[config.mk]
export PLATFORM = asap7
export DESIGN_NAME = tick_timer_sched
export DESIGN_NICKNAME = d
export VERILOG_FILES = /design/src/rtl/tick_timer_sched.sv
export SDC_FILE = /design/constraint.sdc
export NUM_CORES = 1
export LEC_CHECK = 0
export ABC_CLOCK_PERIOD_IN_PS = 750
export BUFFER_PORTS_ARGS = -buffer_cell BUFx2_ASAP7_75t_R
export CAP_MARGIN = 15
export CORE_MARGIN = 1
export CORE_UTILIZATION = 64
export CORNER = TC
export CTS_BUF_LIST = BUFx4_ASAP7_75t_R BUFx8_ASAP7_75t_R BUFx16f_ASAP7_75t_R
export DETAILED_ROUTE_END_ITERATION = 10
export GPL_TIMING_DRIVEN = 0
export PLACE_DENSITY = 0.84
export SETUP_SLACK_MARGIN = 2.0
export SLEW_MARGIN = 10
export SYNTH_ARGS = -nofsm -noshare
export SYNTH_HDL_FRONTEND = slang
export SYNTH_SLANG_ARGS = --single-unit
[constraint.sdc]
# times in ps, capacitances in fF
create_clock -name clk50m -period 750 [get_ports clk50m]
set_input_delay 225 -clock clk50m [delete_from_list [all_inputs] [get_ports clk50m]]
set_output_delay 225 -clock clk50m [all_outputs]
set_load 5 [all_outputs]
[src/rtl/tick_timer_sched.sv]
// Multi-channel countdown timer scheduler with a shared prescaler
// and a round-robin valid/ready expiry event port.
module tick_timer_sched #(
  parameter int PRESC = 50000,
  parameter int NCH   = 4,
  parameter int CW    = 16,
  parameter int CHW   = 2
) (
  input  logic           clk50m,
  input  logic           rst_n,
  input  logic           cfg_valid,
  output logic           cfg_ready,
  input  logic [CHW-1:0] cfg_ch,
  input  logic [CW-1:0]  cfg_period,
  input  logic           cfg_periodic,
  input  logic           cfg_stop,
  output logic           tick,
  output logic           evt_valid,
  input  logic           evt_ready,
  output logic [CHW-1:0] evt_ch,
  output logic [NCH-1:0] active,
  output logic [NCH-1:0] overrun
);

  localparam int PW = $clog2(PRESC);
  localparam logic [PW-1:0] PMAX = PW'(PRESC - 1);

  typedef enum logic {
    IDLE,
    PRESENT
  } st_t;

  st_t            state_q, state_d;
  logic [PW-1:0]  pcnt_q, pcnt_d;
  logic [CW-1:0]  cnt_q [NCH];
  logic [CW-1:0]  cnt_d [NCH];
  logic [CW-1:0]  reload_q [NCH];
  logic [CW-1:0]  reload_d [NCH];
  logic [NCH-1:0] mode_q, mode_d;
  logic [NCH-1:0] active_q, active_d;
  logic [NCH-1:0] pend_q, pend_d;
  logic [NCH-1:0] ovr_q, ovr_d;
  logic [CHW-1:0] evt_ch_q, evt_ch_d;
  logic [CHW-1:0] lg_q, lg_d;
  logic [CHW-1:0] pick;
  logic           found;
  logic           acc;
  logic           hs;

  assign tick      = (pcnt_q == PMAX);
  assign cfg_ready = rst_n & ~tick;
  assign acc       = cfg_valid & cfg_ready;
  assign hs        = evt_valid & evt_ready;
  assign evt_ch    = evt_ch_q;
  assign active    = active_q;
  assign overrun   = ovr_q;

  always_comb begin
    pcnt_d = tick ? '0 : pcnt_q + PW'(1);
  end

  // A same-cycle expiry overrides the handshake clear of that channel.
  always_comb begin
    cnt_d    = cnt_q;
    reload_d = reload_q;
    mode_d   = mode_q;
    active_d = active_q;
    pend_d   = pend_q;
    ovr_d    = ovr_q;
    if (hs) pend_d[evt_ch_q] = 1'b0;
    if (acc) begin
      ovr_d[cfg_ch] = 1'b0;
      if (cfg_stop || cfg_period == '0) begin
        active_d[cfg_ch] = 1'b0;
        cnt_d[cfg_ch]    = '0;
        pend_d[cfg_ch]   = 1'b0;
      end else begin
        cnt_d[cfg_ch]    = cfg_period;
        reload_d[cfg_ch] = cfg_period;
        mode_d[cfg_ch]   = cfg_periodic;
        active_d[cfg_ch] = 1'b1;
      end
    end
    if (tick) begin
      for (int c = 0; c < NCH; c++) begin
        if (active_q[c]) begin
          if (cnt_q[c] == CW'(1)) begin
            if (pend_q[c] && !(hs && evt_ch_q == CHW'(c)))
              ovr_d[c] = 1'b1;
            pend_d[c] = 1'b1;
            if (mode_q[c]) begin
              cnt_d[c] = reload_q[c];
            end else begin
              cnt_d[c]    = '0;
              active_d[c] = 1'b0;
            end
          end else begin
            cnt_d[c] = cnt_q[c] - CW'(1);
          end
        end
      end
    end
  end

  // Scan upward from the channel after the last grant.
  always_comb begin
    found = 1'b0;
    pick  = '0;
    for (int i = 1; i <= NCH; i++) begin
      if (!found && pend_q[(int'(lg_q) + i) % NCH]) begin
        found = 1'b1;
        pick  = CHW'((int'(lg_q) + i) % NCH);
      end
    end
  end

  always_comb begin
    state_d  = state_q;
    evt_ch_d = evt_ch_q;
    lg_d     = lg_q;
    unique case (state_q)
      IDLE: begin
        if (found) begin
          state_d  = PRESENT;
          evt_ch_d = pick;
        end
      end
      PRESENT: begin
        if (evt_ready) begin
          state_d = IDLE;
          lg_d    = evt_ch_q;
        end
      end
    endcase
  end

  always_comb begin
    evt_valid = (state_q == PRESENT);
  end

  always_ff @(posedge clk50m or negedge rst_n) begin
    if (!rst_n) begin
      state_q  <= IDLE;
      pcnt_q   <= '0;
      mode_q   <= '0;
      active_q <= '0;
      pend_q   <= '0;
      ovr_q    <= '0;
      evt_ch_q <= '0;
      lg_q     <= CHW'(NCH - 1);
      for (int c = 0; c < NCH; c++) begin
        cnt_q[c]    <= '0;
        reload_q[c] <= '0;
      end
    end else begin
      state_q  <= state_d;
      pcnt_q   <= pcnt_d;
      mode_q   <= mode_d;
      active_q <= active_d;
      pend_q   <= pend_d;
      ovr_q    <= ovr_d;
      evt_ch_q <= evt_ch_d;
      lg_q     <= lg_d;
      for (int c = 0; c < NCH; c++) begin
        cnt_q[c]    <= cnt_d[c];
        reload_q[c] <= reload_d[c];
      end
    end
  end

endmodule

==> results of run 1 <==
synth_stat cells (all sizes together), types with 9 or more instances:
cell type | count | area share [%]
DFFASRHQN | 165 | 42
INV | 126 | 3.7
BUF | 71 | 3.9
AND3 | 58 | 3.4
AND2 | 57 | 3.3
OA21 | 49 | 3.4
AND4 | 46 | 3.1
NAND2 | 45 | 2.7
AOI21 | 43 | 3.4
AO21 | 40 | 2.3
AO32 | 38 | 3.0
OR4 | 36 | 2.5
OAI22 | 30 | 2.9
OR3 | 26 | 1.5
AO211 | 19 | 3.0
AO22 | 19 | 1.8
OA211 | 19 | 1.5
OAI21 | 18 | 1.4
NOR2 | 17 | 1.0
AND5 | 15 | 1.2
XNOR2 | 15 | 1.6
XOR2 | 15 | 1.6
OA22 | 12 | 1.2
OA31 | 9 | 1.3
power by group:
| part | total (uW) | internal [uW] | switching, uW |
|---|---|---|---|
| combinational | 187 | 87.3 | 99.9 |
| clock | 289 | 167 | 122 |
| sequential | 326 | 279 | 47.4 |
metrics by stage:
stage	power (uW)	util, %	TNS (ps)	setup slack, ps	instances
floorplan	475	-	0	273	1188
global placement	509	70.4	-10780	-135	1336
detailed placement	513	70.8	0	102	1338
CTS	799	73.9	0	103	1370
global route	821	73.9	0	86.5	1370
finish	803	73.9	0	93.5	1370
cell type report:
| type | instances | share of cell area [%] |
|---|---|---|
| well taps | 112 | 1.92 |
| inverters | 126 | 3.24 |
| repair buffers | 38 | 2.08 |
| flip-flops and latches | 165 | 36.8 |
| clock inverters | 13 | 0.951 |
| multi-input cells | 661 | 44.1 |
| clock buffers | 19 | 3.24 |
| tie cells | 165 | 4.24 |
| plain buffers | 71 | 3.43 |
state kept, by name (all words and copies together) (netlist names):
| name | cells |
|---|---|
| mode_q | 4 |
| lg_q | 2 |
| reload_q | 64 |
| evt_valid | 1 |
| pend_q | 4 |
| pcnt_q | 16 |
| cnt_q | 64 |
| active | 4 |
| evt_ch | 2 |
| overrun | 4 |
per-layer routing:
metal	vias to the layer above	track usage, %
M4	94	4.69
M2	6292	35.9
M7	-	0
M1	3992	-
M3	1251	29.8
M6	0	0
M5	8	2.78
cell families after synthesis:
logic type / Yosys count / share of synthesized area [%]
buffers and inverters: 197 / 7.61
AOI/OAI and AO/OA: 308 / 26.4
DFF: 165 / 42.0
xor gates and xnor gates: 30 / 3.23
other: 1 / 0.0293
and+or+nand+nor: 323 / 20.8
path summary, 6_finish.rpt:
check | end | slack (ps) | cells after the start
max in group asynchronous | cnt_q[33]$_DFF_PN0_ | 457 | 3
worst min register to register | active[3]$_DFF_PN0_ | 52 | 1
worst min-delay path | active[3]$_DFF_PN0_ | 52 | 1
worst max register to register | reload_q[50]$_DFFE_PN0P_ | 361 | 7
min in group asynchronous | reload_q[24]$_DFFE_PN0P_ | 124 | 1
worst max-delay path | cfg_ready | 93 | 7
==> results.cfg, run 1 <==
[critical_path]
cp.required_ps = 525
critPathKind = reg2out
cp_num_buf_inv = 3
end_kind = output port
crit_top_cell = BUFx2
slowest_delay_ps = 76
start_kind = flop
path_max_fanout = 10
r2r-start = pcnt_q[11]$_DFF_PN0_
worstPathArrival_ps = 432
crit_family = simple AND/OR/NAND/NOR gates
startpoint = pcnt_q[0]$_DFF_PN0_
cp_slowest_cell = DFFASRHQNx1
path_cells = OR4x1, BUFx6f, NOR3x2, NAND2x1, BUFx2, AND2x2, BUFx2

[clock_tree]
htree_levels = 4
clk_pin_slew_ps = 16
clk_path_buf_depth = 2
worstSkewPairLatency_ps = 112
root_buffer = BUFx4
cts_resized = 0
cts_setup_buffers = 0
cts.sinks = 165
hold_buffers = 0
cts_tree = built
numCtsBuffers = 17

[floorplanning]
core_um2 = 230
start_util_pct = 64.7
die_y_um = 17.3
num_rows = 56
die_w_um = 17.3
ios = 37
die-area_um2 = 298

[route]
vias_per_cell = 8.49
route.detailed.drc = 0
avgRoutedWirePerCell_um = 2.71
drt_iter0_markers = 332
drtAntennaViolNets = 0
first_pass_iters = 6
routed-via-count = 11600
wl_um = 3710
route.m3.wl_um = 1830
wl_m2_um = 1170
top_layer = M6
wl_m4_um = 630

[sta]
hold_viol = 0
skew_ps = 10.6
slew_headroom_pct = 60.0
rsz0062_at_grt = false
finalCritPeriodShare_pct = 87.5
fmax_mhz = 1520
finalSetupViolCount = 0
worst_pin_slew_ps = 128
whs_ps = 51.6
maxSlewViolCount = 0
period_minus_slack_ps = 657

[global_route]
grt_first_pass_wirelength_um = 5580
globalRouteOverflowTotal = 0
grt_usage_pct = 14.9
first_global_vias = 9984
grt_max_degree = 64

[logic_synthesis]
async_flop_share_pct = 100
synth_area_um2 = 149
synth-seq-cells = 165
syn_area_per_cell_um2 = 0.146
syn_inst = 1024
synth-seq-area-share_pct = 42.0
synth-main-ff-cell = DFFASRHQNx1
ys_types = 39
ys.warnings.count = 1

[cells_and_area]
diodes = 0
final_cell_mix = 165 x DFFASRHQNx1, 165 x TIEHIx1, 126 x INVx1
design_area_um2 = 170
final.fill_count = 1141
areaGrowthSynthToFinish_pct = 14.2
finalNetCount = 1269
multi_input_area_um2 = 75.1
drive_gt1_share_pct = 28.3
seq_area_um2 = 62.5

[placement]
numPortBuffers = 36
dpl.hpwl_um = 2590
dpl_cell_area_um2 = 163
routabilityCongestion = 0.623

[worst_hold_path]
hold_path_startpoint = mode_q[3]$_DFFE_PN0P_
hold_path_class = reg2reg

[power_and_ir_drop]
p_per_area_mw_per_mm2 = 4720
vdd_drop_max_uv = 2560
leakage_uw = 0.123

[run]
drv_cap = 0

[status]
status = finished, final reports clean
No activity file was read; power rests on OpenSTA's default activity.
==> run 2: changes to the inputs <==
BUFFER_PORTS_ARGS = not set   (was -buffer_cell BUFx2_ASAP7_75t_R)
CORE_UTILIZATION = 60   (was 64)
DONT_BUFFER_PORTS = 1   (was not set)
PLACE_DENSITY = 0.78   (was 0.84)
==> run 2 against run 1 <==
Effect of this change: the run now ends with max-slew violations unresolved; sequential power about the same; clock skew increased by 3.5 ps; core utilization decreased by 5.7 points; global-route usage decreased by 0.91 points; critical path depth decreased by 6.
==> results.cfg, run 2 (same netlist as run 1, synthesis figures left out) <==
[route]
vias_per_cell = 8.53
drt_iter0_markers = 334
route.detailed.drc = 0
wl_um = 3690
routed-via-count = 11400
first_pass_iters = 4
avgRoutedWirePerCell_um = 2.76
drtAntennaViolNets = 0

[critical_path]
crit_family = simple AND/OR/NAND/NOR gates
start_kind = input pin
r2r_setup_slack_ps = 371
worstPathArrival_ps = 434
cp_num_buf_inv = 0
end_kind = output port
path_max_fanout = 169
slowest_delay_ps = 91
critPathKind = in2out
cp.required_ps = 525
cp_slowest_cell = AND2x2
path_cells = AND2x2

[clock_tree]
htree_levels = 4
numCtsBuffers = 17
clk_pin_slew_ps = 15
cts_tree = built
worstSkewPairLatency_ps = 115
clk_path_buf_depth = 2
cts_setup_buffers = 0
cts.sinks = 165
cts_resized = 0
hold_buffers = 0
root_buffer = BUFx4

[floorplanning]
start_util_pct = 60.6
die_y_um = 17.8
die_w_um = 17.8
die-area_um2 = 315
num_rows = 58
core_um2 = 246
ios = 37

[cells_and_area]
drive_gt1_share_pct = 26.1
top_regs = cnt_q (64), reload_q (64), pcnt_q (16)
design_area_um2 = 168
areaGrowthSynthToFinish_pct = 12.6
final_cell_mix = 165 x DFFASRHQNx1, 165 x TIEHIx1, 126 x INVx1
finalNetCount = 1231
diodes = 0

[global_route]
grt_max_degree = 170
globalRouteOverflowTotal = 0
grt_first_pass_wirelength_um = 5550
grt_usage_pct = 14.0
first_global_vias = 9769

[placement]
routabilityCongestion = 0.614
numPortBuffers = 0
dpl.hpwl_um = 2630
dpl_cell_area_um2 = 160

[run]
drv_cap = 0

[power_and_ir_drop]
total_power_uw = 796
p_per_area_mw_per_mm2 = 4740
leakage_uw = 0.119
vdd_drop_max_uv = 3510

[sta]
setup_tns_ps = 0
finalSetupViolCount = 0
period_minus_slack_ps = 659
slew_headroom_pct = -17.5
finalCritPeriodShare_pct = 87.9
fmax_mhz = 1520
maxSlewViolCount = 62
hold_viol = 0
rsz0062_at_grt = false
worst_pin_slew_ps = 376
skew_ps = 14.0

[worst_hold_path]
hold_path_class = reg2reg

[status]
violations = max-slew violations
status = finished, violations left
run 2: cell count changes in the layout (fill, tap and decap cells not counted), sizes merged:
cell / change
CKINVDC: +4
INV: -2
BUF: -40
run 2: path summary, 6_finish.rpt:
path / cells past startpoint / end / startpoint
max in group asynchronous: 0 / lg_q[0]$_DFFE_PN1P_ / rst_n
worst max-delay path: 1 / cfg_ready / rst_n
worst min register to register: 1 / active[3]$_DFF_PN0_ / mode_q[3]$_DFFE_PN0P_
worst min-delay path: 1 / active[3]$_DFF_PN0_ / mode_q[3]$_DFFE_PN0P_
worst max register to register: 8 / mode_q[2]$_DFFE_PN0P_ / pcnt_q[0]$_DFF_PN0_
min in group asynchronous: 0 / cnt_q[22]$_DFF_PN0_ / rst_n
run 2: metrics by stage:
stage                     util, %  hold slack [ps]  instances  setup WS (ps)
after floorplan                 -             54.1       1188            273
after global placement       64.9             55.6       1304            210
after detailed placement     64.9             56.4       1304            215
after CTS                    68.2             51.1       1336            122
after global routing         68.2             52.1       1336            104
final                        68.2             52.8       1336           90.9
run 2: cell type report:
class	count	area, um2
fillers	1239	78.3
multi-input cells	661	75.1
flip-flops and latches	165	62.5
tie cells	165	7.22
plain buffers	71	5.83
inverters	126	5.51
clock buffers	17	5.23
well taps	116	3.38
clock inverters	15	2.92
run 2: metal layers:
| metal | wire length (um) | GRT usage, % |
|---|---|---|
| M2 | 1210 | 32.6 |
| M3 | 1860 | 28.9 |
| M4 | 537 | 4.53 |
| M5 | 79 | 2.57 |
| M6 | 1 | 0 |
| M7 | 0 | 0 |
run 2: power by group:
group	leakage (uW)	internal, uW	switching [uW]
sequential	0.0280	279	47.1
combinational	0.0805	81.4	91.6
clock	0.0104	165	132
==> run 3: changes to the inputs <==
ABC_AREA = 1   (was not set)
GPL_ROUTABILITY_DRIVEN = 1   (was not set)
==> run 3 against run 2 <==
Effect of this change: the flow now finishes without violations; clock power decreased by 2%; non-clock buffer count decreased by 15; setup slack improved by 9.7 ps; critical path type unchanged; global-route usage decreased by 1.4 points; die area increased by 16%; sequential share of layout area decreased by 5.2 points.
==> results.cfg, run 3 <==
[critical_path]
start_kind = input pin
cp.required_ps = 525
path_max_fanout = 138
end_kind = output port
worstPathArrival_ps = 424
critPathKind = in2out

[cells_and_area]
areaGrowthSynthToFinish_pct = 10.5
multi_input_area_um2 = 103
top_regs = cnt_q (64), reload_q (64), pcnt_q (16)
final.fill_count = 1590
finalNetCount = 1527
seq_area_um2 = 62.5
drive_gt1_share_pct = 14.5
final_core_util_pct = 67.1
final_cell_mix = 201 x NOR2x1, 193 x NAND2x1, 165 x DFFASRHQNx1, 165 x TIEHIx1, 149 x INVx1
final_cells = 1642
diodes = 0
final_common_cell = NOR2x1

[global_route]
grt_usage_pct = 12.6
first_global_vias = 11000
globalRouteOverflowTotal = 0
use_m4_pct = 2.81
grtUsagem3_pct = 26.2
grt_first_pass_wirelength_um = 5800
m2_usage_pct = 30.5
grt_max_degree = 168
grt-busiest-layer = M2

[clock_tree]
clk_pin_slew_ps = 15
numCtsBuffers = 17
cts.sinks = 165
hold_buffers = 0
root_buffer = BUFx4
htree_levels = 4
cts_setup_buffers = 0
cts_resized = 0
worstSkewPairLatency_ps = 112
clk_path_buf_depth = 2
cts_tree = built

[logic_synthesis]
synth_area_um2 = 176
synthTopCellsByArea = DFFASRHQNx1 35%, NOR2x1 10%, NAND2x1 9.6%
syn_area_per_cell_um2 = 0.134
syn_inst = 1319
synth-seq-cells = 165
yosys-top-cells-count = 201 x NOR2x1, 193 x NAND2x1, 165 x DFFASRHQNx1
async_flop_share_pct = 100
ys_types = 31
yosysTopAreaCell = DFFASRHQNx1
synth_most_common_cell = NOR2x1
synth-seq-area-share_pct = 35.5
synth-main-ff-cell = DFFASRHQNx1
ys.warnings.count = 1
synth_top_area_share_pct = 35.5

[route]
wl_m4_um = 420
route.m3.wl_um = 1890
wl_um = 3700
vias_per_cell = 7.37
drtAntennaViolNets = 0
wl_m2_um = 1350
first_pass_iters = 4
route.detailed.drc = 0
routed-via-count = 12100
avgRoutedWirePerCell_um = 2.25
drt_iter0_markers = 205

[placement]
dpl.hpwl_um = 2810
routabilityCongestion = 0.595
dp_cells = 1609
numPortBuffers = 0

[power_and_ir_drop]
total_power_uw = 954
vdd_drop_max_uv = 2690
p_int_uw = 578
p_per_area_mw_per_mm2 = 4900
p_sw_share_pct = 39.4
leakage_uw = 0.134
p_comb_share_pct = 35.8
power.share.clock_pct = 30.3
switchingPower_uw = 377
pwr-share-seq_pct = 33.9

[sta]
worst_pin_slew_ps = 248
slew_headroom_pct = 22.5
maxSlewViolCount = 0
finalCritPeriodShare_pct = 86.6
period_minus_slack_ps = 649
fmax_mhz = 1540
skew_ps = 11.9
rsz0062_at_grt = false
setup_tns_ps = 0
hold_viol = 0
finalSetupViolCount = 0

[floorplanning]
die_y_um = 19.1
core_um2 = 290
die_w_um = 19.1
die-area_um2 = 366
start_util_pct = 60.7
ios = 37
num_rows = 63

[worst_hold_path]
hold_path_class = reg2reg

[status]
status = finished, final reports clean

[run]
drv_cap = 0
[run 3: cell types whose count changed after synthesis, moves of 28 or more]
cell | before | now
NOR3x1 | 1 | 40
XOR2x2 | 15 | 43
NOR2x1 | 17 | 201
OR4x1 | 36 | 7
OAI21x1 | 18 | 118
AND3x1 | 58 | 29
AOI21x1 | 43 | 117
AND4x1 | 46 | 5
AO32x1 | 38 | 0
NAND2x1 | 44 | 193
OA21x2 | 49 | 16
[run 3: worst paths after layout]
path | startpoint | endpoint | slack [ps] | depth (start not counted)
min in group asynchronous | rst_n | cnt_q[51]$_DFF_PN0_ | 91 | 0
setup / recovery | rst_n | cfg_ready | 101 | 3
hold / removal | reload_q[14]$_DFFE_PN0P_ | reload_q[14]$_DFFE_PN0P_ | 54 | 1
setup reg to reg | pcnt_q[0]$_DFF_PN0_ | reload_q[9]$_DFFE_PN0P_ | 321 | 10
max in group asynchronous | rst_n | cnt_q[5]$_DFF_PN0_ | 531 | 1
hold reg to reg | reload_q[14]$_DFFE_PN0P_ | reload_q[14]$_DFFE_PN0P_ | 54 | 1
[run 3: routing by layer]
metal	vias to the layer above	share of wire [%]
M1	4470	-
M2	6871	37
M3	729	51
M4	39	11
M5	0	1.0
M6	0	0
M7	-	0
[run 3: worst max-delay path, stage by stage]
cell and delay, ps:
BUFx24 30, INVx1 30, AOI21x1 77
[run 3: layout make-up]
type,count,share of cell area [%]
flip-flops and latches,165,32.1
clock buffers,19,2.87
multi-input cells,947,52.7
inverters,151,3.41
plain buffers,55,2.22
repair buffers,1,0.225
tie cells,165,3.71
clock inverters,13,0.824
well taps,126,1.89
[run 3: cells by family (layout without fill, tap and decap cells)]
logic type,after synthesis,in the layout,share of synthesized area [%]
other,1,165,0.0248
DFF,165,165,35.5
and+or+nand+nor,575,575,31.8
AOI/OAI and AO/OA,325,325,22.2
xor gates and xnor gates,47,47,4.28
buffers and inverters,206,239,6.22
[run 3: per-stage QoR]
| stage | setup slack [ps] | hold slack [ps] | cell area, um2 |
|---|---|---|---|
| floorplan | 233 | 52.9 | 183 |
| global placement | 152 | 54.9 | 187 |
| detailed placement | 167 | 55.3 | 187 |
| CTS | 158 | 54.9 | 194 |
| global route | 99.1 | 56.7 | 195 |
| finish | 101 | 54.4 | 195 |
[run 3: power by group through the flow]
stage | Sequential (uW) | Combinational (uW) | Clock [uW]
2_1_floorplan | 321 | 306 | 0
3_3_place_gp | 326 | 330 | 0
3_5_place_dp | 327 | 334 | 0
4_1_cts | 323 | 336 | 291
5_1_grt | 327 | 357 | 300
6_report | 323 | 341 | 290
